This design was run with modified .lib files in place of the original ASAP7 PDK's. Gate delays, capacitances and power were changed (see the excerpt below), so these are not the results of the original ASAP7. The PDK's .lef, .gds and wire RC files are unchanged.

**src/rtl/instr_fetch_ctrl.sv**
```systemverilog
// Instruction-fetch sequencer: reads memory at the PC, hands words to the
// decoder, resolves jumps locally and drives PC increment/load pulses.
module instr_fetch_ctrl #(
    parameter int         ACK_TIMEOUT = 15,
    parameter logic [3:0] JMP_OP      = 4'hC,
    parameter logic [3:0] HALT_OP     = 4'hF
) (
    input  logic        clk,
    input  logic        reset,
    input  logic        run,
    input  logic [7:0]  insaddr,
    output logic        Inc_PC,
    output logic        Load_PC,
    output logic [4:0]  addr,
    output logic        mem_req,
    output logic [7:0]  mem_addr,
    input  logic        mem_ack,
    input  logic [15:0] mem_rdata,
    output logic [15:0] instr,
    output logic        instr_valid,
    input  logic        instr_ready,
    output logic        halted,
    output logic        fetch_err
);

    typedef enum logic [2:0] {
        IDLE, REQ, JUMP, HOLD, ADV, HALT, ERR
    } state_t;

    localparam logic [7:0] CNT_LAST = 8'(ACK_TIMEOUT - 1);

    state_t     state;
    logic [7:0] cnt;

    assign mem_addr = mem_req ? insaddr : 8'h00;

    // Outputs are registered alongside the transition that enters each state.
    always_ff @(posedge clk or negedge reset) begin
        if (!reset) begin
            state       <= IDLE;
            cnt         <= 8'h00;
            instr       <= 16'h0000;
            Inc_PC      <= 1'b0;
            Load_PC     <= 1'b0;
            addr        <= 5'd0;
            mem_req     <= 1'b0;
            instr_valid <= 1'b0;
            halted      <= 1'b0;
            fetch_err   <= 1'b0;
        end else begin
            Inc_PC      <= 1'b0;
            Load_PC     <= 1'b0;
            addr        <= 5'd0;
            mem_req     <= 1'b0;
            instr_valid <= 1'b0;
            unique case (state)
                IDLE: begin
                    if (run) begin
                        state   <= REQ;
                        mem_req <= 1'b1;
                    end
                end
                REQ: begin
                    if (mem_ack) begin
                        instr <= mem_rdata;
                        cnt   <= 8'h00;
                        if (mem_rdata[15:12] == JMP_OP) begin
                            state   <= JUMP;
                            Load_PC <= 1'b1;
                            addr    <= mem_rdata[4:0];
                        end else begin
                            state       <= HOLD;
                            instr_valid <= 1'b1;
                        end
                    end else if (cnt == CNT_LAST) begin
                        state     <= ERR;
                        cnt       <= 8'h00;
                        fetch_err <= 1'b1;
                    end else begin
                        cnt     <= cnt + 8'h01;
                        mem_req <= 1'b1;
                    end
                end
                JUMP, ADV: begin
                    if (run) begin
                        state   <= REQ;
                        mem_req <= 1'b1;
                    end else begin
                        state <= IDLE;
                    end
                end
                HOLD: begin
                    if (instr_ready) begin
                        if (instr[15:12] == HALT_OP) begin
                            state  <= HALT;
                            halted <= 1'b1;
                        end else begin
                            state  <= ADV;
                            Inc_PC <= 1'b1;
                        end
                    end else begin
                        instr_valid <= 1'b1;
                    end
                end
                HALT: state <= HALT;
                ERR:  state <= ERR;
                default: state <= IDLE;
            endcase
        end
    end

endmodule
```
**config.mk**
```make
export PLATFORM = asap7
export DESIGN_NAME = instr_fetch_ctrl
export DESIGN_NICKNAME = d
export VERILOG_FILES = /design/src/rtl/instr_fetch_ctrl.sv
export SDC_FILE = /design/constraint.sdc
export NUM_CORES = 1
export LEC_CHECK = 0
export ABC_AREA = 0
export ABC_CLOCK_PERIOD_IN_PS = 300
export BC_NLDM_LIB_FILES = /design/modified/asap7sc7p5t_AO_RVT_FF_nldm_211120.lib /design/modified/asap7sc7p5t_INVBUF_RVT_FF_nldm_220122.lib /design/modified/asap7sc7p5t_OA_RVT_FF_nldm_211120.lib /design/modified/asap7sc7p5t_SIMPLE_RVT_FF_nldm_211120.lib /design/modified/asap7sc7p5t_SEQ_RVT_FF_nldm_220123.lib
export BUFFER_PORTS_ARGS = -buffer_cell BUFx2_ASAP7_75t_R
export CAP_MARGIN = 20
export CORE_MARGIN = 1.5
export CORE_UTILIZATION = 54
export CORNER = BC
export CTS_BUF_LIST = BUFx4_ASAP7_75t_R
export CTS_CLUSTER_DIAMETER = 50
export DETAILED_ROUTE_END_ITERATION = 8
export GPL_TIMING_DRIVEN = 0
export HOLD_SLACK_MARGIN = 5.0
export PLACE_DENSITY = 0.83
export SYNTH_ARGS = -nofsm -noshare
export SYNTH_HDL_FRONTEND = slang
export SYNTH_SLANG_ARGS = --single-unit
```
**constraint.sdc**
```tcl
# times in ps, capacitances in fF
create_clock -name clk -period 300 [get_ports clk]
set_input_delay 15 -clock clk [delete_from_list [all_inputs] [get_ports clk]]
set_output_delay 15 -clock clk [all_outputs]
set_load 1 [all_outputs]
```
**asap7_excerpts/config.mk**
```make
# Excerpt of asap7/config.mk
# A value set with ?= is a default, which the design's own settings replace.
export DONT_USE_CELLS          = *x1p*_ASAP7* *xp*_ASAP7*
export DONT_USE_CELLS          += SDF* ICG*
export IO_PLACER_H             ?= M4
export IO_PLACER_V             ?= M5
export PLACE_DENSITY ?= 0.60
export MIN_ROUTING_LAYER       ?= M2
export MIN_CLK_ROUTING_LAYER   ?= M4
export MAX_ROUTING_LAYER       ?= M7
```
**asap7_excerpts/tech.lef**
```lef
# Excerpt of asap7/lef/asap7_tech_1x_201209.lef
LAYER M2
  TYPE ROUTING ;
  DIRECTION HORIZONTAL ;
  WIDTH 0.018 ;
  PITCH 0.045 0.036 ;
END M2
LAYER M3
  TYPE ROUTING ;
  DIRECTION VERTICAL ;
  PITCH 0.036 ;
  WIDTH 0.018 ;
END M3
LAYER M4
  TYPE ROUTING ;
  DIRECTION HORIZONTAL ;
  PITCH 0.048 ;
  WIDTH 0.024 ;
END M4
LAYER M5
  TYPE ROUTING ;
  DIRECTION VERTICAL ;
  PITCH 0.048 ;
  WIDTH 0.024 ;
END M5
LAYER M6
  TYPE ROUTING ;
  DIRECTION HORIZONTAL ;
  PITCH 0.064 ;
  WIDTH 0.032 ;
END M6
LAYER M7
  TYPE ROUTING ;
  DIRECTION VERTICAL ;
  PITCH 0.064 ;
  WIDTH 0.032 ;
  TYPE ROUTING ;
  DIRECTION VERTICAL ;
END M7
# Excerpt of asap7/lef/asap7sc7p5t_28_R_1x_220121a.lef
SITE asap7sc7p5t
  CLASS CORE ;
  SIZE 0.054 BY 0.270 ;
END asap7sc7p5t
```
**asap7_excerpts/setRC.tcl**
```tcl
# Excerpt of asap7/setRC.tcl
# Resistance in kohm and capacitance in fF, per um of wire. Final timing uses extracted values instead.
set_layer_rc -layer M2 -resistance 4.62311E-02 -capacitance 1.84542E-01
set_layer_rc -layer M3 -resistance 3.63251E-02 -capacitance 1.53955E-01
set_layer_rc -layer M4 -resistance 2.03083E-02 -capacitance 1.89434E-01
set_layer_rc -layer M5 -resistance 1.93005E-02 -capacitance 1.71593E-01
set_layer_rc -layer M6 -resistance 1.18619E-02 -capacitance 1.76146E-01
set_layer_rc -layer M7 -resistance 1.25311E-02 -capacitance 1.47030E-01
set_wire_rc -signal -resistance 3.23151E-02 -capacitance 1.73323E-01
set_wire_rc -clock -resistance 5.13971E-02 -capacitance 1.44549E-01
```
**asap7_excerpts/modified/cells.lib**
```liberty
/* modified .lib: these are not the original PDK's values */
/* An excerpt, not the whole library; the values are the modified ones that the flow read. Cells:
   for some kinds of gate, the type with the most instances after synthesis of run 1. Some cells of
   the worst setup path after synthesis of run 1 are included. Delay tables are given for some arcs
   of that path, cut to the rows and columns near its slews and loads. Of an arc's conditions, only
   those that set its delay on the path are kept. Further tables are examples, with their first few
   index points only. All files have the units and conditions of the first. Other cells, attributes
   and tables are omitted. */
/* /design/modified/asap7sc7p5t_AO_RVT_FF_nldm_211120.lib (modified) */
library (asap7sc7p5t_AO_RVT_FF_nldm_211120) {
  delay_model : table_lookup;
  capacitive_load_unit (1,ff);
  leakage_power_unit : "1pW";
  time_unit : "1ps";
  voltage_unit : "1V";
  nom_voltage : 0.77;
  lu_table_template (delay_template_7x7_x1) {
    variable_1 : input_net_transition;
    variable_2 : total_output_net_capacitance;
  }
  power_lut_template (power_template_7x7_x1) {
    variable_1 : input_transition_time;
    variable_2 : total_output_net_capacitance;
  }
  cell (AO21x1_ASAP7_75t_R) {
    area : 0.08748;
    leakage_power () {
      value : 36.0866;
    }
    pin (Y) {
      direction : output;
      function : "(A1 * A2) + (B)";
      max_capacitance : 46.08;
      timing () {
        related_pin : "A1";
        timing_sense : positive_unate;
        timing_type : combinational;
        cell_rise (delay_template_7x7_x1) {
          index_1 ("5, 10");
          index_2 ("0.72, 1.44");
          values ( \
            "22.7652, 26.9649", \
            "24.3861, 28.5927" \
          );
        }
      }
      internal_power () {
        related_pin : "B";
        when : "(!A1 * !A2)";
        rise_power (power_template_7x7_x1) {
          index_1 ("5, 10, 20");
          index_2 ("0.72, 1.44");
          values ( \
            "0.170651, 0.17868", \
            "0.162457, 0.169063", \
            "0.15766, 0.163648" \
          );
        }
      }
    }
    pin (A1) {
      direction : input;
      capacitance : 0.694409;
    }
    pin (A2) {
      direction : input;
      capacitance : 0.710274;
    }
    pin (B) {
      direction : input;
      capacitance : 0.710599;
    }
  }
}
/* /design/modified/asap7sc7p5t_INVBUF_RVT_FF_nldm_220122.lib (modified) */
library (asap7sc7p5t_INVBUF_RVT_FF_nldm_211120) {
  lu_table_template (delay_template_7x7_x1) {
    variable_1 : input_net_transition;
    variable_2 : total_output_net_capacitance;
  }
  cell (BUFx3_ASAP7_75t_R) {
    area : 0.08748;
    leakage_power () {
      value : 101.763;
    }
    pin (Y) {
      direction : output;
      function : "A";
      max_capacitance : 92.16;
    }
    pin (A) {
      direction : input;
      capacitance : 0.742059;
    }
  }
  cell (BUFx6f_ASAP7_75t_R) {
    area : 0.1458;
    pin (Y) {
      direction : output;
      function : "A";
      max_capacitance : 184.32;
      timing () {
        related_pin : "A";
        timing_sense : positive_unate;
        timing_type : combinational;
        cell_fall (delay_template_7x7_x1) {
          index_1 ("20, 40, 80");
          index_2 ("2.88, 5.76, 11.52");
          values ( \
            "24.4965, 26.9462, 30.9846", \
            "31.0735, 33.6591, 37.8847", \
            "40.299, 43.1106, 47.6551" \
          );
        }
      }
    }
    pin (A) {
      direction : input;
      capacitance : 1.42648;
    }
  }
  cell (INVx1_ASAP7_75t_R) {
    area : 0.04374;
    leakage_power () {
      value : 26.4191;
    }
    pin (Y) {
      direction : output;
      function : "!A";
      max_capacitance : 46.08;
      timing () {
        related_pin : "A";
        timing_sense : negative_unate;
        timing_type : combinational;
        cell_rise (delay_template_7x7_x1) {
          index_1 ("5, 10");
          index_2 ("0.72, 1.44");
          values ( \
            "9.42095, 13.0031", \
            "12.1019, 16.0535" \
          );
        }
      }
    }
    pin (A) {
      direction : input;
      capacitance : 0.64953;
    }
  }
}
/* /design/modified/asap7sc7p5t_OA_RVT_FF_nldm_211120.lib (modified) */
library (asap7sc7p5t_OA_RVT_FF_nldm_211120) {
  lu_table_template (delay_template_7x7_x1) {
    variable_1 : input_net_transition;
    variable_2 : total_output_net_capacitance;
  }
  cell (OA21x2_ASAP7_75t_R) {
    area : 0.10206;
    leakage_power () {
      value : 55.6447;
    }
    pin (Y) {
      direction : output;
      function : "(A1 * B) + (A2 * B)";
      max_capacitance : 92.16;
    }
    pin (A1) {
      direction : input;
      capacitance : 0.562705;
    }
    pin (A2) {
      direction : input;
      capacitance : 0.590126;
    }
    pin (B) {
      direction : input;
      capacitance : 0.579052;
    }
  }
  cell (OAI21x1_ASAP7_75t_R) {
    area : 0.11664;
    pin (Y) {
      direction : output;
      function : "(!A1 * !A2) + (!B)";
      max_capacitance : 46.08;
      timing () {
        related_pin : "B";
        timing_sense : negative_unate;
        timing_type : combinational;
        when : "(!A1 * A2)";
        cell_rise (delay_template_7x7_x1) {
          index_1 ("20, 40");
          index_2 ("0.72, 1.44");
          values ( \
            "9.76197, 12.0733", \
            "12.8305, 15.9735" \
          );
        }
      }
    }
    pin (A1) {
      direction : input;
      capacitance : 1.12768;
    }
    pin (A2) {
      direction : input;
      capacitance : 0.981817;
    }
    pin (B) {
      direction : input;
      capacitance : 1.25479;
    }
  }
}
/* /design/modified/asap7sc7p5t_SIMPLE_RVT_FF_nldm_211120.lib (modified) */
library (asap7sc7p5t_SIMPLE_RVT_FF_nldm_250407) {
  lu_table_template (delay_template_7x7) {
    variable_1 : input_net_transition;
    variable_2 : total_output_net_capacitance;
  }
  power_lut_template (power_template_7x7) {
    variable_1 : input_transition_time;
    variable_2 : total_output_net_capacitance;
  }
  cell (AND2x2_ASAP7_75t_R) {
    area : 0.08748;
    cell_leakage_power : 62.1449;
    leakage_power () {
      value : 62.1449;
    }
    pin (Y) {
      direction : output;
      function : "(A * B)";
      max_capacitance : 92.16;
      timing () {
        related_pin : "A";
        timing_sense : positive_unate;
        timing_type : combinational;
        cell_rise (delay_template_7x7) {
          index_1 ("5, 10");
          index_2 ("1.44, 2.88");
          values ( \
            "15.686, 18.3719", \
            "16.733, 19.4163" \
          );
        }
      }
    }
    pin (A) {
      direction : input;
      capacitance : 0.554216;
    }
    pin (B) {
      direction : input;
      capacitance : 0.565471;
    }
  }
  cell (NAND2x1_ASAP7_75t_R) {
    area : 0.08748;
    cell_leakage_power : 44.5439;
    leakage_power () {
      value : 44.5439;
    }
    pin (Y) {
      direction : output;
      function : "(!A) + (!B)";
      max_capacitance : 46.08;
      timing () {
        related_pin : "A";
        timing_sense : negative_unate;
        timing_type : combinational;
        cell_rise (delay_template_7x7) {
          index_1 ("5, 10, 20");
          index_2 ("0.72, 1.44, 2.88");
          values ( \
            "8.68553, 10.9281, 15.2872", \
            "10.5213, 12.7772, 17.166", \
            "13.7696, 16.4538, 21.0157" \
          );
        }
      }
    }
    pin (A) {
      direction : input;
      capacitance : 1.24083;
    }
    pin (B) {
      direction : input;
      capacitance : 1.24263;
    }
  }
  cell (NOR2x1_ASAP7_75t_R) {
    area : 0.08748;
    cell_leakage_power : 32.111;
    leakage_power () {
      value : 32.111;
    }
    pin (Y) {
      direction : output;
      function : "(!A * !B)";
      max_capacitance : 46.08;
      timing () {
        related_pin : "A";
        timing_sense : negative_unate;
        timing_type : combinational;
        cell_rise (delay_template_7x7) {
          index_1 ("5, 10");
          index_2 ("0.72, 1.44, 2.88");
          values ( \
            "11.0517, 14.1287, 20.1469", \
            "13.0369, 16.2121, 22.2603" \
          );
        }
      }
      internal_power () {
        related_pin : "B";
        rise_power (power_template_7x7) {
          index_1 ("5, 10");
          index_2 ("0.72, 1.44, 2.88");
          values ( \
            "0.740127, 0.757231, 0.770988", \
            "0.72111, 0.735294, 0.753988" \
          );
        }
      }
    }
    pin (A) {
      direction : input;
      capacitance : 0.969602;
    }
    pin (B) {
      direction : input;
      capacitance : 0.982729;
    }
  }
  cell (OR3x1_ASAP7_75t_R) {
    area : 0.08748;
    cell_leakage_power : 46.5963;
    leakage_power () {
      value : 46.5963;
    }
    pin (Y) {
      direction : output;
      function : "(A) + (B) + (C)";
      max_capacitance : 46.08;
    }
    pin (A) {
      direction : input;
      capacitance : 0.725601;
    }
    pin (B) {
      direction : input;
      capacitance : 0.680638;
    }
    pin (C) {
      direction : input;
      capacitance : 0.717357;
    }
  }
  cell (OR3x2_ASAP7_75t_R) {
    area : 0.10206;
    pin (Y) {
      direction : output;
      function : "(A) + (B) + (C)";
      max_capacitance : 92.16;
      timing () {
        related_pin : "C";
        timing_sense : positive_unate;
        timing_type : combinational;
        cell_fall (delay_template_7x7) {
          index_1 ("20, 40");
          index_2 ("2.88, 5.76, 11.52");
          values ( \
            "45.5052, 52.6818, 64.7252", \
            "50.091, 57.3698, 69.4836" \
          );
        }
      }
    }
    pin (A) {
      direction : input;
      capacitance : 0.726574;
    }
    pin (B) {
      direction : input;
      capacitance : 0.680579;
    }
    pin (C) {
      direction : input;
      capacitance : 0.714183;
    }
  }
  cell (TIEHIx1_ASAP7_75t_R) {
    area : 0.04374;
    cell_leakage_power : 0.389181;
    leakage_power () {
      value : 0.389181;
    }
    pin (H) {
      direction : output;
      function : "1";
    }
  }
  cell (XNOR2x2_ASAP7_75t_R) {
    area : 0.16038;
    cell_leakage_power : 71.0079;
    leakage_power () {
      value : 71.0079;
    }
    pin (Y) {
      direction : output;
      function : "(A * B) + (!A * !B)";
      max_capacitance : 92.16;
      timing () {
        related_pin : "A";
        timing_sense : non_unate;
        timing_type : combinational;
        cell_rise (delay_template_7x7) {
          index_1 ("5, 10");
          index_2 ("1.44, 2.88, 5.76");
          values ( \
            "25.5044, 28.2933, 33.3004", \
            "26.9256, 29.7211, 34.7231" \
          );
        }
      }
    }
    pin (A) {
      direction : input;
      capacitance : 1.12553;
    }
    pin (B) {
      direction : input;
      capacitance : 1.05491;
    }
  }
}
/* /design/modified/asap7sc7p5t_SEQ_RVT_FF_nldm_220123.lib (modified) */
library (asap7sc7p5t_SEQ_RVT_FF_nldm_220123) {
  lu_table_template (delay_template_7x7) {
    variable_1 : input_net_transition;
    variable_2 : total_output_net_capacitance;
  }
  power_lut_template (passive_power_template_7x1) {
    variable_1 : input_transition_time;
  }
  cell (DFFASRHQNx1_ASAP7_75t_R) {
    area : 0.37908;
    leakage_power () {
      value : 87.7087;
    }
    pin (QN) {
      direction : output;
      function : "IQN";
      max_capacitance : 46.08;
      timing () {
        related_pin : "CLK";
        timing_sense : non_unate;
        timing_type : rising_edge;
        cell_fall (delay_template_7x7) {
          index_1 ("5, 10");
          index_2 ("0.72, 1.44");
          values ( \
            "52.9575, 58.639", \
            "55.1792, 60.868" \
          );
        }
      }
    }
    pin (CLK) {
      direction : input;
      capacitance : 0.432711;
      internal_power () {
        when : "(!D * !RESETN * !SETN * !QN)";
        rise_power (passive_power_template_7x1) {
          index_1 ("5, 10");
          values ( \
            "0.618825, 0.609871" \
          );
        }
      }
    }
    pin (D) {
      direction : input;
      capacitance : 0.536149;
    }
    pin (RESETN) {
      direction : input;
      capacitance : 0.690502;
    }
    pin (SETN) {
      direction : input;
      capacitance : 1.00144;
    }
    ff (IQN,IQNN) {
      clear : "!SETN";
      clocked_on : "CLK";
      next_state : "!D";
      preset : "!RESETN";
    }
  }
}
```
# results with the modified .lib
# After elaboration in Yosys (flattened, before gate mapping)
# Index checks and enable logic that the tools add are counted.
[word_totals] elab_cells=59 regBits=38 out_inout_bits=35 input_bits=29
[op_classes] reduce_logical=7 add_sub_neg=1 bitwise_logic=1 n_mux=28 eq_ne=12
[op_table] operator="$mux W8" n=3
[op_table] operator="$pmux W3 S6" n=1
[op_table] operator="$mux W1" n=15
[op_table] operator="$mux W5" n=3
[op_table] operator="$mux W3" n=4
[op_table] operator="$eq A3 B3 Y1 const B" n=3
[op_table] operator="$reduce_and A3 Y1" n=3
[op_table] operator="$add A8 B1 Y8 const B" n=1
[op_table] operator="$eq A4 B4 Y1 const B" n=2
[op_table] operator="$eq A8 B4 Y1 const B" n=1
[op_table] operator="$eq A3 B2 Y1 const B" n=2
[op_table] operator="$ne A2 B2 Y1 const B" n=2
[op_table] operator="$pmux W1 S2" n=2
[op_table] operator="$eq A3 B1 Y1 const B" n=1
[op_table] operator="$logic_not A3 Y1" n=1
[op_table] operator="$ne A3 B3 Y1 const B" n=1
[op_table] operator="$reduce_or A3 Y1" n=1
[op_table] operator="$reduce_and A2 Y1" n=1
[op_table] operator="$reduce_or A2 Y1" n=1
[op_table] operator="$not A1 Y1" n=1

# Longest topological paths before layout
# Gate-level depths: netlist of run 1.
[depth] ltp_word=4 mapped_depth=7

# Least setup slack after synthesis of run 1
# Ideal clock, no wire load.
[synth_path] path_kind="reg-to-reg" from="register cnt[0]" to="register cnt[7]" setup_ps=22.9 setup_slack_ps=33.9 required_time_ps=277.1 n_path_buf=1 arrival_ps=243.2 stages_incl_launch_ff=6 period_less_slack_ps=266.1 path_cell_list="DFFASRHQNx1 > BUFx6f > OR4x2 > OR3x2 > OR4x1 > OAI21x1"
[synth_via] elab_chain_len=3 word_cells_on_any_way=4 cone_classes="add/sub (1); eq/ne (1); mux (2)"
[synth_lines] item="start, declared" line="33" source="logic [7:0] cnt;"
[synth_lines] item="start signal, assigned" line="80" source="cnt <= cnt + 8'h01;"
[synth_lines] item="$add A8 B1 Y8 or $eq A8 B4 Y1 (tied branches)" line="80, 75"
[synth_lines] item="$mux W8 (*)" line="75" source="end else if (cnt == CNT_LAST) begin"
[synth_lines] item="$mux W8 (*)" line="64" source="if (mem_ack) begin"
# Mark *: on every way between the ends. The rest lies on a longest branch, timed or not.
# A chain may end at the register's enable or synchronous reset.

# Worst setup path after layout of run 1
# Same ends and word-level chain as after synthesis.

# Cells and area after synthesis of run 1, for the excerpt's cell types
[synth_cell_usage] cell_type="DFFASRHQNx1" n=38 area_um2=14.405
[synth_cell_usage] cell_type="INVx1" n=37 area_um2=1.618
[synth_cell_usage] cell_type="NOR2x1" n=21 area_um2=1.837
[synth_cell_usage] cell_type="AO21x1" n=20 area_um2=1.750
[synth_cell_usage] cell_type="AND2x2" n=14 area_um2=1.225
[synth_cell_usage] cell_type="OA21x2" n=7 area_um2=0.714
[synth_cell_usage] cell_type="OAI21x1" n=5 area_um2=0.583
[synth_cell_usage] cell_type="OR3x1" n=5 area_um2=0.437
[synth_cell_usage] cell_type="BUFx3" n=4 area_um2=0.350
[synth_cell_usage] cell_type="NAND2x1" n=4 area_um2=0.350
[synth_cell_usage] cell_type="BUFx6f" n=3 area_um2=0.437
[synth_cell_usage] cell_type="XNOR2x2" n=1 area_um2=0.160
[synth_cell_usage] cell_type="OR3x2" n=1 area_um2=0.102
[synth_cell_usage] cell_type="TIEHIx1" n=1 area_um2=0.044
[synth_cell_usage] cell_type="types not in the excerpt (17)" n=32 area_um2=3.893
[synth_cell_usage] cell_type="total" n=193 area_um2=27.906

# Cell delays on the worst setup path before layout of run 1
# Ideal clock, no wire load.
[synth_path_start] path_kind="reg-to-reg" launch_clk_at_ps=0.0
[synth_path_arcs] cell_type="DFFASRHQNx1" pins="CLK to QN" edge_in_out="rise to fall" in_slew_ps=0.0 fanout=1 output_load_fF=1.42 cell_delay_ps=56.3 t_out_ps=56.3
[synth_path_arcs] cell_type="BUFx6f" pins="A to Y" edge_in_out="fall to fall" in_slew_ps=27.5 fanout=8 output_load_fF=6.83 cell_delay_ps=30.2 t_out_ps=86.5
[synth_path_arcs] cell_type="OR4x2" pins="A to Y" edge_in_out="fall to fall" in_slew_ps=14.7 fanout=5 output_load_fF=3.91 cell_delay_ps=53.7 t_out_ps=140.2
[synth_path_arcs] cell_type="OR3x2" pins="C to Y" edge_in_out="fall to fall" in_slew_ps=29.0 fanout=4 output_load_fF=2.98 cell_delay_ps=47.8 t_out_ps=188.0
[synth_path_arcs] cell_type="OR4x1" pins="D to Y" edge_in_out="fall to fall" in_slew_ps=22.7 fanout=1 output_load_fF=1.25 cell_delay_ps=46.0 t_out_ps=234.0
[synth_path_arcs] cell_type="OAI21x1" pins="B to Y" edge_in_out="fall to rise" in_slew_ps=20.4 fanout=1 output_load_fF=0.54 cell_delay_ps=9.2 t_out_ps=243.2
[synth_path_end] arrival_ps=243.2 required_time_ps=277.1 setup_slack_ps=33.9

# results with the modified .lib
==> results.md, run 1 <==
- The share of the clock period used by the worst path is 93.9%.
- In the synthesized netlist, the number of instances is 193.
- For this run, design rule violations remaining after detail routing come to 0.
- The critical path's slowest cell is DFFASRHQNx1.
- The aggregate negative setup slack is 0 ps.
- The fraction of final layout cells sized beyond drive strength 1 is 45.8%.
- The cell family contributing the most delay on the critical path is simple AND/OR/NAND/NOR gates.
- The number of synthesis warnings is 1.
- Traced cell by cell, the critical path runs through BUFx6f -> OR4x2 -> OR3x2 -> OR4x1 -> OAI21x1.
- Summing the areas of all fa, ha and maj instances in the mapped netlist gives 0% of the synthesized area.
- The number of synthesized register bits is 38.
- The H-tree depth is 2.
- TritonCTS created 5 clock buffers.
- After clock tree synthesis, the repair step resized 0 gates.
- Together, buffers and inverters on the worst path number 1.
- The total area inside the core boundary comes to 50.0 sq um.
- The via count of the first global-routing pass is 2055.
- The max-capacitance violation count is 0.
- The initial DRC count is 58.
- The worst path required time is 344 ps.
- The maximum ir drop on the vdd rail is 6350 uV.
- Buffers added to address setup during post-CTS repair amount to 0.
- The synthesized cell area is 27.9 sq um.
- The latest clock arrival within the worst-skew pair is 63 ps.
- The reg-to-reg critical path endpoint is cnt[7].
- The number of vias per cell after detailed routing is 5.74.
- The type of element launching the critical path is a flop.
- The biggest cell delay along the critical path is 67 ps.
- The count of fill cells added during filler insertion is 230.
- The final net count is 372.
- The synthesis-to-finish area growth is 41.2%.
- Summing the areas of all compound-gate instances in the mapped netlist gives 16.6% of the synthesized area.
- The endpoint of the most critical setup path is cnt[7].
- The synthesized netlist devotes 21.4% of its cell area to simple gates.
- The M3 wirelength from detailed routing is 321 um.
- The worst setup path is captured at a flop.
- TritonCTS built the clock tree.
- The total iterations of the first detailed-routing run is 4.
- The sum of overflow across all layers after global routing is 0.
- The maximum clock path buffer count is 2.
- The time the final worst path needs with I/O delays and setup is 282 ps.
- The total via count in the routed design is 2267.
- The final wirelength is 647 um.
- The global router's overall resource usage is 7.82%.
- Clock-pin slew was measured on the worst setup and hold paths at 23 ps.
- For this design, the sink count on the clock tree is 38.
- The number of hold-slack violations in the final timing report is 0.
- The slew of the pin with the lowest slew margin is 160 ps.
- The number of stages on the worst setup path is 5.
- In this run the worst path has a maximum fanout of 8.
- In the final layout, the multi-input gates occupy 10.8 sq um.
- The root buffer cell is BUFx4.
- Power comes to 1.24 mW.
- The startpoint of the lowest-slack register-to-register path is cnt[0].
- During placement, the flow inserted port buffers numbering 63.
- The detailed-placement wirelength estimate is 428 um.
- Setup repair after global routing left no endpoint under its margin.
- Hold repair after CTS inserted 43 buffers.
- Averaged over all synthesized cells, the footprint is 0.145 sq um.
- The max-slew violation count came to 0.
- The sequential-to-total area share from yosys stat is 51.6%.
- The length of routed wiring on M2 is 234 um.
- The static leakage is 11.8 nW.
- The run finished with clean final reports.
- Measured along the x axis, the die boundary spans 10.2 um.
- Wire segments on M4 add up to 61 um in the final route.
- For the worst flop-to-flop path, the logic depth is 5.
- The final instance area is 39.4 sq um.
- The achievable frequency is 3550 MHz.
- In this run, distinct cell masters in the synthesized netlist total 31.
- Leaving out fill and tap cells, the most frequent cell in the layout is BUFx2.
- On the final layout, the worst clock skew is 3.55 ps.
- The antenna cell count is 0.
- The floorplan has 26 rows.
- The launching instance or port of the critical path is cnt[0].
- Once placement finished, the instance area stood at 35.6 sq um.
- The post-synthesis share of cell area spent on xor and xnor gates is 0.575%.
- The setup-violating endpoint count in the final report is 0.
- The floorplan step defined a die boundary enclosing 104 sq um.
- The post-detailed-route count of antenna-violating nets is 0.
- The uppermost signal routing layer after detailed routing is M5.
- The storage element area is 14.4 sq um.
- In this run the count of I/O pins placed on the die edge is 64.
- The vertical extent of the die is 10.2 um.
- Dividing the detail-routed wire length by the instance count gives 1.64 um.
- Entering global routing, the biggest net connects 39 pins.
- The minimum setup slack among reg-to-reg paths is 18 ps.
- The critical path is of the reg2reg type.
- Leaving out fill and tap cells, the most frequent cells in the layout are 106 x BUFx2, 38 x DFFASRHQNx1, 38 x TIEHIx1, 38 x INVx1, 21 x NOR2x1.
- Once the floorplan was initialized, standard cells occupied 55.8% of the core.
- By area, the combinational part of the netlist is dominated by simple AND/OR/NAND/NOR gates.
- The first global-routing pass estimated 1010 um of wire.
- The signal arrival time at the worst endpoint is 325 ps.
- The worst max-slew margin expressed relative to the limit is 50.0%.
- The power density over the cells is 31500 nW/um^2.
- The path class of the lowest-slack min-delay path is in2async.
- The weighted congestion at the end of routability-driven global placement is 0.514.
-- kinds of logic after synthesis --
group	count (synthesis)
AND/OR/NAND/NOR	63
buffers and inverters	47
AO/OA/AOI/OAI	43
flip-flops	38
XOR/XNOR	1
other	1
-- state kept, by name, summed over array words and instances, names as in the netlist --
signal	cells
Inc_PC	1
Load_PC	1
addr	5
cnt	8
fetch_err	1
halted	1
instr	16
instr_valid	1
mem_req	1
state	3
-- power breakdown --
part | leakage, nW | switching [mW] | internal (mW)
Combinational | 9.54 | 0.219 | 0.387
Sequential | 1.91 | 0.0444 | 0.462
Clock | 0.350 | 0.0549 | 0.0754
Total | 11.8 | 0.318 | 0.924
-- how the worst min path moves through the flow --
stage	slack (ps)	endpoint	depth (start not counted)	startpoint
after floorplan	-10	Inc_PC	0	reset
after global placement	34	addr[3]	2	mem_rdata[3]
after detailed placement	34	addr[1]	2	mem_rdata[1]
after CTS	7	mem_req	3	run
after global routing	6	mem_req	3	run
final	5	instr[3]	3	reset
-- worst register-to-register path, stage by stage, from the launching register on --
cell         delay [ps]
DFFASRHQNx1          67
BUFx6f               31
OR4x2                58
OR3x2                50
OR4x1                47
OAI21x1              10
-- synthesized netlist by cell type, drive strengths merged --
library cell / n / area (sq um)
AO21: 20 / 1.75
OA21: 7 / 0.714
DFFASRHQN: 38 / 14.4
AO32: 3 / 0.350
AND5: 1 / 0.117
AND2: 15 / 1.37
XNOR2: 1 / 0.160
AND3: 2 / 0.175
BUF: 9 / 1.02
OA31: 2 / 0.437
NOR2: 22 / 1.98
OR4: 4 / 0.423
AOI21: 1 / 0.117
OA211: 2 / 0.233
OR3: 6 / 0.539
AND4: 2 / 0.204
OAI21: 5 / 0.583
OAI22: 3 / 0.437
TIEHI: 1 / 0.0437
INV: 38 / 1.68
OR2: 4 / 0.350
NOR3: 2 / 0.321
NAND2: 5 / 0.496
-- routing by layer --
metal / vias to the layer above / GRT usage, %
M1: 872 / -
M2: 1184 / 17.0
M3: 175 / 16.1
M4: 36 / 2.40
M5: 0 / 2.53
M6: 0 / 0
M7: - / 0
-- stage by stage --
step           cells  hold WS [ps]  worst slack [ps]  utilization (%)
3_5_place_dp     345          33.9              26.6             71.2
5_1_grt          395          6.25              13.1             78.7
6_report         395          4.64              18.3             78.7
4_1_cts          395          7.42              19.1             78.7
3_3_place_gp     345          33.7              27.9             71.2
2_1_floorplan    230         -9.51              33.9                -
-- area by class of cell --
type | count | area share, %
Buffer | 9 | 2.59
Clock buffer | 5 | 1.30
Clock inverter | 2 | 0.296
Inverter | 38 | 4.26
Multi-Input combinational cell | 107 | 27.3
Sequential cell | 38 | 36.6
Tap cell | 52 | 3.85
Tie cell | 38 | 4.22
Timing Repair Buffer | 106 | 19.6
Power figures use the tool's default switching activity.
==> run 2, diff against run 1 <==
--- a/config.mk
+++ b/config.mk
@@ -9,14 +9,13 @@
 export ABC_CLOCK_PERIOD_IN_PS = 300
 export BC_NLDM_LIB_FILES = /design/modified/asap7sc7p5t_AO_RVT_FF_nldm_211120.lib /design/modified/asap7sc7p5t_INVBUF_RVT_FF_nldm_220122.lib /design/modified/asap7sc7p5t_OA_RVT_FF_nldm_211120.lib /design/modified/asap7sc7p5t_SIMPLE_RVT_FF_nldm_211120.lib /design/modified/asap7sc7p5t_SEQ_RVT_FF_nldm_220123.lib
 export BUFFER_PORTS_ARGS = -buffer_cell BUFx2_ASAP7_75t_R
-export CAP_MARGIN = 20
+export CAP_MARGIN = 0
 export CORE_MARGIN = 1.5
 export CORE_UTILIZATION = 54
 export CORNER = BC
 export CTS_BUF_LIST = BUFx4_ASAP7_75t_R
 export CTS_CLUSTER_DIAMETER = 50
 export DETAILED_ROUTE_END_ITERATION = 8
-export GPL_TIMING_DRIVEN = 0
 export HOLD_SLACK_MARGIN = 5.0
 export PLACE_DENSITY = 0.83
 export SYNTH_ARGS = -nofsm -noshare
# results with the modified .lib
==> run 2 against run 1 <==
Compared with the run above: sequential share of layout area increased by 0.55 points; die area unchanged; combinational power decreased by 6.8%; highest routed layer unchanged.
==> results.md, run 2 (same netlist as run 1, synthesis figures left out) <==
- The worst pin sits at a relative slew slack of 48.9%.
- The worst path meets setup with 27.7 ps of slack.
- The flip-flop count of the largest register after layout is 16.
- For the pin with the worst max-slew slack, the measured transition is 163 ps.
- Global routing used 7.08% of the available tracks across all layers.
- The clock tree synthesis step divided the H-tree into 2 levels.
- The final wirelength is 590 um.
- The endpoint type of the worst setup path is a flop.
- For the final routed database, the setup TNS stands at 0 ps.
- The horizontal die dimension is 10.2 um.
- Buffers added to address setup during post-CTS repair amount to 0.
- The power density over the cells is 31100 nW/um^2.
- The routed layout has 2247 vias.
- At the worst endpoint, the arrival time is 315 ps.
- The setup-violating endpoint count in the final report is 0.
- In this run the tool buffered the top-level ports with 63 buffer cells.
- Cells fill 77.6% of the core in the end.
- Setup repair after global routing left no endpoint under its margin.
- The maximum clock path buffer count is 2.
- The initial DRC count is 44.
- The total clock buffers created by CTS is 5.
- Together, buffers and inverters on the worst path number 0.
- The count of nets left with antenna violations once routing finished came out at 0.
- The floorplan step defined a die boundary enclosing 104 sq um.
- Based on the critical path, the design can be clocked at up to 3670 MHz.
- The library cells used most frequently in the layout, excluding fill and tap cells, are 106 x BUFx2, 38 x DFFASRHQNx1, 38 x TIEHIx1, 38 x INVx1, 21 x NOR2x1.
- Detailed placement finished with a half-perimeter wire length of 421 um.
- The worst hold path belongs to the class in2async.
- At the placement stage, the worst setup path has a slack of 34.0 ps.
- The number of gates resized after CTS was 0.
- The worst setup path is of the reg2reg kind.
- The clock-pin slew on the worst setup and hold paths is 23 ps.
- The share of the clock period used by the worst path is 90.8%.
- The number of hold buffers added after CTS was 43.
- The count of unresolved DRC violations after routing is 0.
- The flow ran to the end, and the final reports show no timing, DRC or antenna violations.
- The max-slew violation count is 0.
- The floorplan step set the die height to 10.2 um.
- Of all nets on the critical path, the largest fanout is 5.
- The number of hold-slack violations in the final timing report is 0.
- The top-level port count is 64.
- The first global-routing pass estimated 934 um of wire.
- The clock drives 38 sinks.
- In the final layout, the registers with the most flip-flops are instr: 16 flops, cnt: 8 flops, addr: 5 flops.
- The maximum ir drop on the vdd rail is 6650 uV.
- The starting utilization of the core area is 55.8%.
- On the critical path the largest part of the delay comes from simple AND/OR/NAND/NOR gates.
- The maximum number of pins on one net before global-route repair is 39.
- In this design, the stage delay of the slowest critical-path cell is 78 ps.
- The fraction of final layout cells sized beyond drive strength 1 is 45.1%.
- 0 antenna diodes ended up in the layout.
- The number of rows created at floorplan is 26.
- The count of cells in the finished layout, fillers not included, comes to 391.
- The max-capacitance violation count is 0.
- The final net count is 368.
- At the later pin of the worst-skew pair, clock insertion delay measures 63 ps.
- The number of placed instances, taps included, is 341.
- The area of the placeable core is 50.0 sq um.
- The largest register by flop count is instr.
- The time the final worst path needs with I/O delays and setup is 272 ps.
- The total iterations of the first detailed-routing run is 2.
- Traced cell by cell, the critical path runs through OR4x2 -> OR3x2 -> OR4x1 -> OAI21x1.
- After detailed routing, the average wire length per cell comes to 1.51 um.
- The total overflow left after global routing is 0.
- STA classifies the critical path startpoint as a flop.
- After detailed routing, the number of vias per cell comes to 5.75.
- The critical path's slowest cell is DFFASRHQNx1.
- The via count of the first global-routing pass is 2108.
- The root buffer cell chosen for the clock tree is BUFx4.
- The congestion estimate from routability-driven global placement came to 0.510.
- The most common library cell in the layout ignoring fill and taps is BUFx2.
- TritonCTS built the clock tree.
- At the worst endpoint, the required time is 343 ps.
- The static leakage is 11.3 nW.
- From synthesis to final layout, the design area changed by 39.1%.
- The maximum clock skew at final layout is 3.23 ps.
[run 2: power breakdown]
part           switching [mW]  leakage (nW)  internal (mW)
clock network          0.0545         0.350         0.0754
registers              0.0511          1.91          0.462
logic                   0.204          9.02          0.361
total                   0.309          11.3          0.899
[run 2: per-stage QoR]
| stage | power [mW] | instance area (sq um) | hold slack [ps] |
|---|---|---|---|
| 2_1_floorplan | 0.943 | 29.5 | -9.51 |
| 3_3_place_gp | 1.06 | 35.1 | 33.8 |
| 3_5_place_dp | 1.07 | 35.1 | 34.2 |
| 4_1_cts | 1.21 | 38.8 | 8.31 |
| 5_1_grt | 1.24 | 38.8 | 8.17 |
| 6_report | 1.21 | 38.8 | 5.94 |
[run 2: cell type report]
cell class	count	area (sq um)
multi-input cells	107	10.8
clock buffers	5	0.510
fillers	222	11.2
repair buffers	111	8.16
well taps	52	1.52
flip-flops and latches	38	14.4
clock inverters	2	0.117
tie cells	38	1.66
inverters	38	1.68
[run 2: layer usage]
metal  part of all wire [%]  GRT usage, %  wire (um)
M2                       35          15.2        206
M3                       48          14.1        282
M4                       11          2.28         63
M5                      6.3          2.99         37
M6                        0             0          0
M7                        0             0          0
[run 2: worst paths after layout]
kind,start,endpoint,slack [ps],cells after the start
setup reg to reg,cnt[2],cnt[7],28,4
min in group clk,run,mem_req,10,3
hold reg to reg,cnt[7],cnt[7],61,1
hold / removal,reset,instr[5],6,3
max in group asynchronous,reset,cnt[0],256,3
setup / recovery,cnt[2],cnt[7],28,4
[run 2: tightest hold or removal path: stages]
cell,delay [ps]
BUFx2,15
BUFx2,18
BUFx2,68
==> run 3, diff against run 2 <==
==> config.mk (replaced) <==
export PLATFORM = asap7
export DESIGN_NAME = instr_fetch_ctrl
export DESIGN_NICKNAME = d
export VERILOG_FILES = /design/src/rtl/instr_fetch_ctrl.sv
export SDC_FILE = /design/constraint.sdc
export NUM_CORES = 1
export LEC_CHECK = 0
export ABC_AREA = 1
export ABC_CLOCK_PERIOD_IN_PS = 300
export BC_NLDM_LIB_FILES = /design/modified/asap7sc7p5t_AO_RVT_FF_nldm_211120.lib /design/modified/asap7sc7p5t_INVBUF_RVT_FF_nldm_220122.lib /design/modified/asap7sc7p5t_OA_RVT_FF_nldm_211120.lib /design/modified/asap7sc7p5t_SIMPLE_RVT_FF_nldm_211120.lib /design/modified/asap7sc7p5t_SEQ_RVT_FF_nldm_220123.lib
export BUFFER_PORTS_ARGS = -buffer_cell BUFx2_ASAP7_75t_R
export CAP_MARGIN = 0
export CORE_MARGIN = 1.5
export CORE_UTILIZATION = 55
export CORNER = BC
export CTS_BUF_LIST = BUFx4_ASAP7_75t_R
export CTS_CLUSTER_DIAMETER = 50
export DETAILED_ROUTE_END_ITERATION = 8
export HOLD_SLACK_MARGIN = 5.0
export PLACE_DENSITY = 0.95
export SYNTH_ARGS = -nofsm -noshare
export SYNTH_HDL_FRONTEND = slang
export SYNTH_SLANG_ARGS = --single-unit
# results with the modified .lib
==> run 3 against run 2 <==
Compared with the run above: combinational power grew 2%; count of clock-buffer cells in the layout is the same; synthesized cell count grew 7.3%; highest routed layer unchanged; sequential cell count is the same; non-clock buffer count grew 2.
==> results.md, run 3 <==
- The synthesis-to-finish area growth is 37.8%.
- The number of vias per cell after detailed routing is 5.97.
- The M4 wire length is 76 um.
- The most common library cell in the layout ignoring fill and taps is BUFx2.
- No sink is reached through more buffers than the 2 on the longest clock path.
- For this block, wires on M2 add up to 217 um.
- In this run the horizontal extent of the chip is 10.3 um.
- The total clock buffers created by CTS is 5.
- After floorplanning, the core was divided into 26 placement rows.
- The cell area that synthesis handed to floorplanning was 29.2 sq um.
- STA classifies the critical path endpoint as a flop.
- The final route contains 2431 vias.
- After global routing the overflow that remains totals 0.
- For this run, the number of Yosys warnings is 1.
- The die is 10.3 um tall.
- The clock drives 38 sinks.
- Input and output buffers added on the ports amount to 63.
- Ranked by instance count, the synthesized netlist is headed by 40 x INVx1, 38 x DFFASRHQNx1, 26 x AND3x1.
- The register with the most flip-flops in the layout has 16 of them.
- The aggregate negative setup slack is 0 ps.
- During I/O placement, the number of pins put on the boundary was 64.
- The logic gate share of total power is 47.6%.
- Summing the sequential cell areas from Yosys gives 49.4% of the chip area.
- The count of unresolved DRC violations after routing is 0.
- The number of stages on the worst setup path is 6.
- The power share of the clock group is 12.4%.
- The count of cell types in the netlist is 25.
- The largest registers in the layout are instr: 16 flops, cnt: 8 flops, addr: 5 flops.
- The cell count after synthesis came out at 207.
- Walking the worst path, the cells encountered are INVx6 -> AND3x2 -> BUFx3 -> AND3x1 -> AND2x2 -> BUFx2.
- The total power draw is 1.21 mW.
- In this run the worst hold path is classified as in2reg.
- The maximum clock skew at final layout is 3.48 ps.
- For this design the static power due to leakage is 12.4 nW.
- The max-slew violation count is 0.
- The root buffer cell chosen for the clock tree is BUFx4.
- The minimum setup slack among reg-to-reg paths is 19 ps.
- The time the final worst path needs with I/O delays and setup is 281 ps.
- The internal power consumption is 0.887 mW.
- The largest register by flop count is instr.
- The area of the placeable core is 50.8 sq um.
- Sorting the synthesized cells by area gives the leading types as DFFASRHQNx1 49%, AND3x1 7.8%, AND2x2 6.6%.
- The M3 wirelength from detailed routing is 382 um.
- The setup-violating endpoint count in the final report is 0.
- The biggest cell delay along the critical path is 92 ps.
- The class of the most critical setup path is reg2reg.
- The maximum number of pins on one net before global-route repair is 39.
- The utilization after layout is 79.1%.
- The weighted congestion at the end of routability-driven global placement is 0.532.
- In the final design database the tool counted 383 nets.
- The number of buffer and inverter stages on the critical path is 3.
- The critical-path maximum fanout is 13.
- The family with the most delay on the worst path is flip-flops.
- 0 antenna diodes ended up in the layout.
- The biggest area contributor in the post-synthesis netlist is DFFASRHQNx1.
- The first global-routing pass estimated 1170 um of wire.
- The signal arrival time at the worst endpoint is 329 ps.
- The first TritonRoute pass finished after 2 iterations.
- Across the run, the number of max-cap violations was 0.
- For the worst-skew pair, the clock arrives at the later sink with an insertion delay of 65 ps.
- The minimum hold slack is 6.72 ps.
- Following the worst setup path forward leads to its endpoint at addr[1].
- The power density over the cells is 30200 nW/um^2.
- Signal routing reaches up to M5.
- In the global route stage, overall resource usage came out at 8.51%.
- Setup repair after global routing left no endpoint under its margin.
- After the first detailed-routing iteration, the DRC count stood at 61.
- In this run the critical register-to-register path is launched from state[0].
- The worst register-to-register path ends at addr[1].
- The number of hold-slack violations in the final timing report is 0.
- The top cell types in the final layout, fill and taps aside, are 107 x BUFx2, 40 x INVx1, 38 x DFFASRHQNx1, 38 x TIEHIx1, 25 x AND3x1.
- The worst setup path is launched from a flop.
- The final worst slack is 19.1 ps.
- The worst max-slew margin expressed relative to the limit is 49.7%.
- After layout, the worst path uses 93.6% of the clock period.
- The achievable frequency is 3560 MHz.
- The main flop type after synthesis is DFFASRHQNx1.
- The switching power as a share of total power is 26.8%.
- The share of flip-flops with an asynchronous set or reset is 100%.
- The die covers 106 sq um.
- The run finished with clean final reports.
- The worst path required time is 348 ps.
- For the pin with the worst max-slew slack, the measured transition is 161 ps.
- Across the VDD grid, the largest voltage drop is 6600 uV.
- Summed over all layers, the routed wires come to 725 um.
- The post-detailed-route count of antenna-violating nets is 0.
- The critical path's slowest cell is DFFASRHQNx1.
- TritonCTS built the clock tree.
- After the flow finishes, the layout carries non-filler instances totaling 407.
- After routing the design area is 40.2 sq um.
- The clock tree synthesis step divided the H-tree into 2 levels.
- The clock-pin slew on the worst setup and hold paths is 27 ps.
- The count of fill cells added during filler insertion is 193.
- Of the cells placed in the final design, the portion with a size suffix greater than 1 is 47.0%.
- The starting utilization of the core area is 57.4%.
- The HPWL after detailed placement is 441 um.
- The mean post-synth cell area is 0.141 sq um.
- The placement-stage cell area is 36.1 sq um.
- Sequential cells account for 40.0% of the total power.
- Dividing the detail-routed wire length by the instance count gives 1.78 um.
- At the placement stage, the worst setup path has a slack of 19.4 ps.
- For the worst flop-to-flop path, the logic depth is 6.
- The net switching power figure is 0.325 mW.
- In this run the worst setup path begins at state[0].
- In the post-synthesis netlist, the cell with the most instances is INVx1.
- The via count of the first global-routing pass is 2385.
- The number of synthesized register bits is 38.
- The fraction of synthesized cell area taken by the top area cell type is 49.4%.
- The number of instances in the placed design is 354.
==> run 3: cell types whose count changed in the layout (fill, tap and decap cells not counted), sizes merged, moves of 3 or more <==
cell / before / now
NOR2: 22 / 10
OAI21: 5 / 12
INV: 40 / 44
OR2: 4 / 1
AND3: 2 / 27
AO32: 3 / 0
NAND2: 5 / 14
OA21: 7 / 0
OR4: 4 / 0
AND2: 15 / 22
OR3: 6 / 1
NAND3: 0 / 4
==> run 3: worst min-delay path by stage <==
| stage | start | to | slack [ps] | depth (start not counted) |
|---|---|---|---|---|
| 3_3_place_gp | instr_ready | Inc_PC | 31 | 2 |
| 2_1_floorplan | reset | Inc_PC | -10 | 0 |
| 5_1_grt | mem_rdata[15] | instr[15] | 6 | 4 |
| 4_1_cts | mem_rdata[15] | instr[15] | 6 | 4 |
| 3_5_place_dp | instr_ready | Inc_PC | 31 | 2 |
| 6_report | mem_rdata[15] | instr[15] | 7 | 4 |
==> run 3: cells by family after synthesis <==
group                  count (synthesis)  synth area share (%)
AND/OR/NAND/NOR                       80                  25.5
flip-flops                            38                  49.4
XOR/XNOR                               3                  1.65
buffers and inverters                 51                  10.5
other                                  1                 0.150
AO/OA/AOI/OAI                         34                  12.8
==> run 3: worst reg2reg max path: cells and delay by family, from the launching register on <==
| kind | cells | stage delay [ps] |
|---|---|---|
| flops | 1 | 92 |
| buf+inv | 3 | 86 |
| simple gates | 3 | 87 |
==> run 3: area by class of cell <==
class	count	area (sq um)	share of cell area, %
Timing Repair Buffer	113	8.33	20.7
Multi-Input combinational cell	117	11.6	29.0
Sequential cell	38	14.4	35.8
Tap cell	52	1.52	3.77
Clock inverter	3	0.248	0.617
Clock buffer	5	0.510	1.27
Tie cell	38	1.66	4.14
Inverter	41	1.87	4.64
==> run 3: power groups by stage <==
stage | sequential [mW] | clock, mW | combinational, mW
3_3_place_gp | 0.492 | 0 | 0.539
5_1_grt | 0.489 | 0.156 | 0.596
3_5_place_dp | 0.494 | 0 | 0.543
6_report | 0.485 | 0.150 | 0.577
4_1_cts | 0.484 | 0.147 | 0.564
2_1_floorplan | 0.484 | 0 | 0.446
==> run 3: per-layer routing <==
| metal | track usage, % | vias up |
|---|---|---|
| M4 | 3.65 | 51 |
| M6 | 0 | 0 |
| M5 | 4.08 | 0 |
| M2 | 15.5 | 1288 |
| M1 | - | 895 |
| M7 | 0 | - |
| M3 | 18.3 | 197 |
==> run 3: what timing repair did <==
action                                 CTS  global route
setup buffers                            0             1
setup endpoints to repair                0             2
endpoints found under the hold margin   67             0
resized for setup                        0             1
hold buffers                            44             0
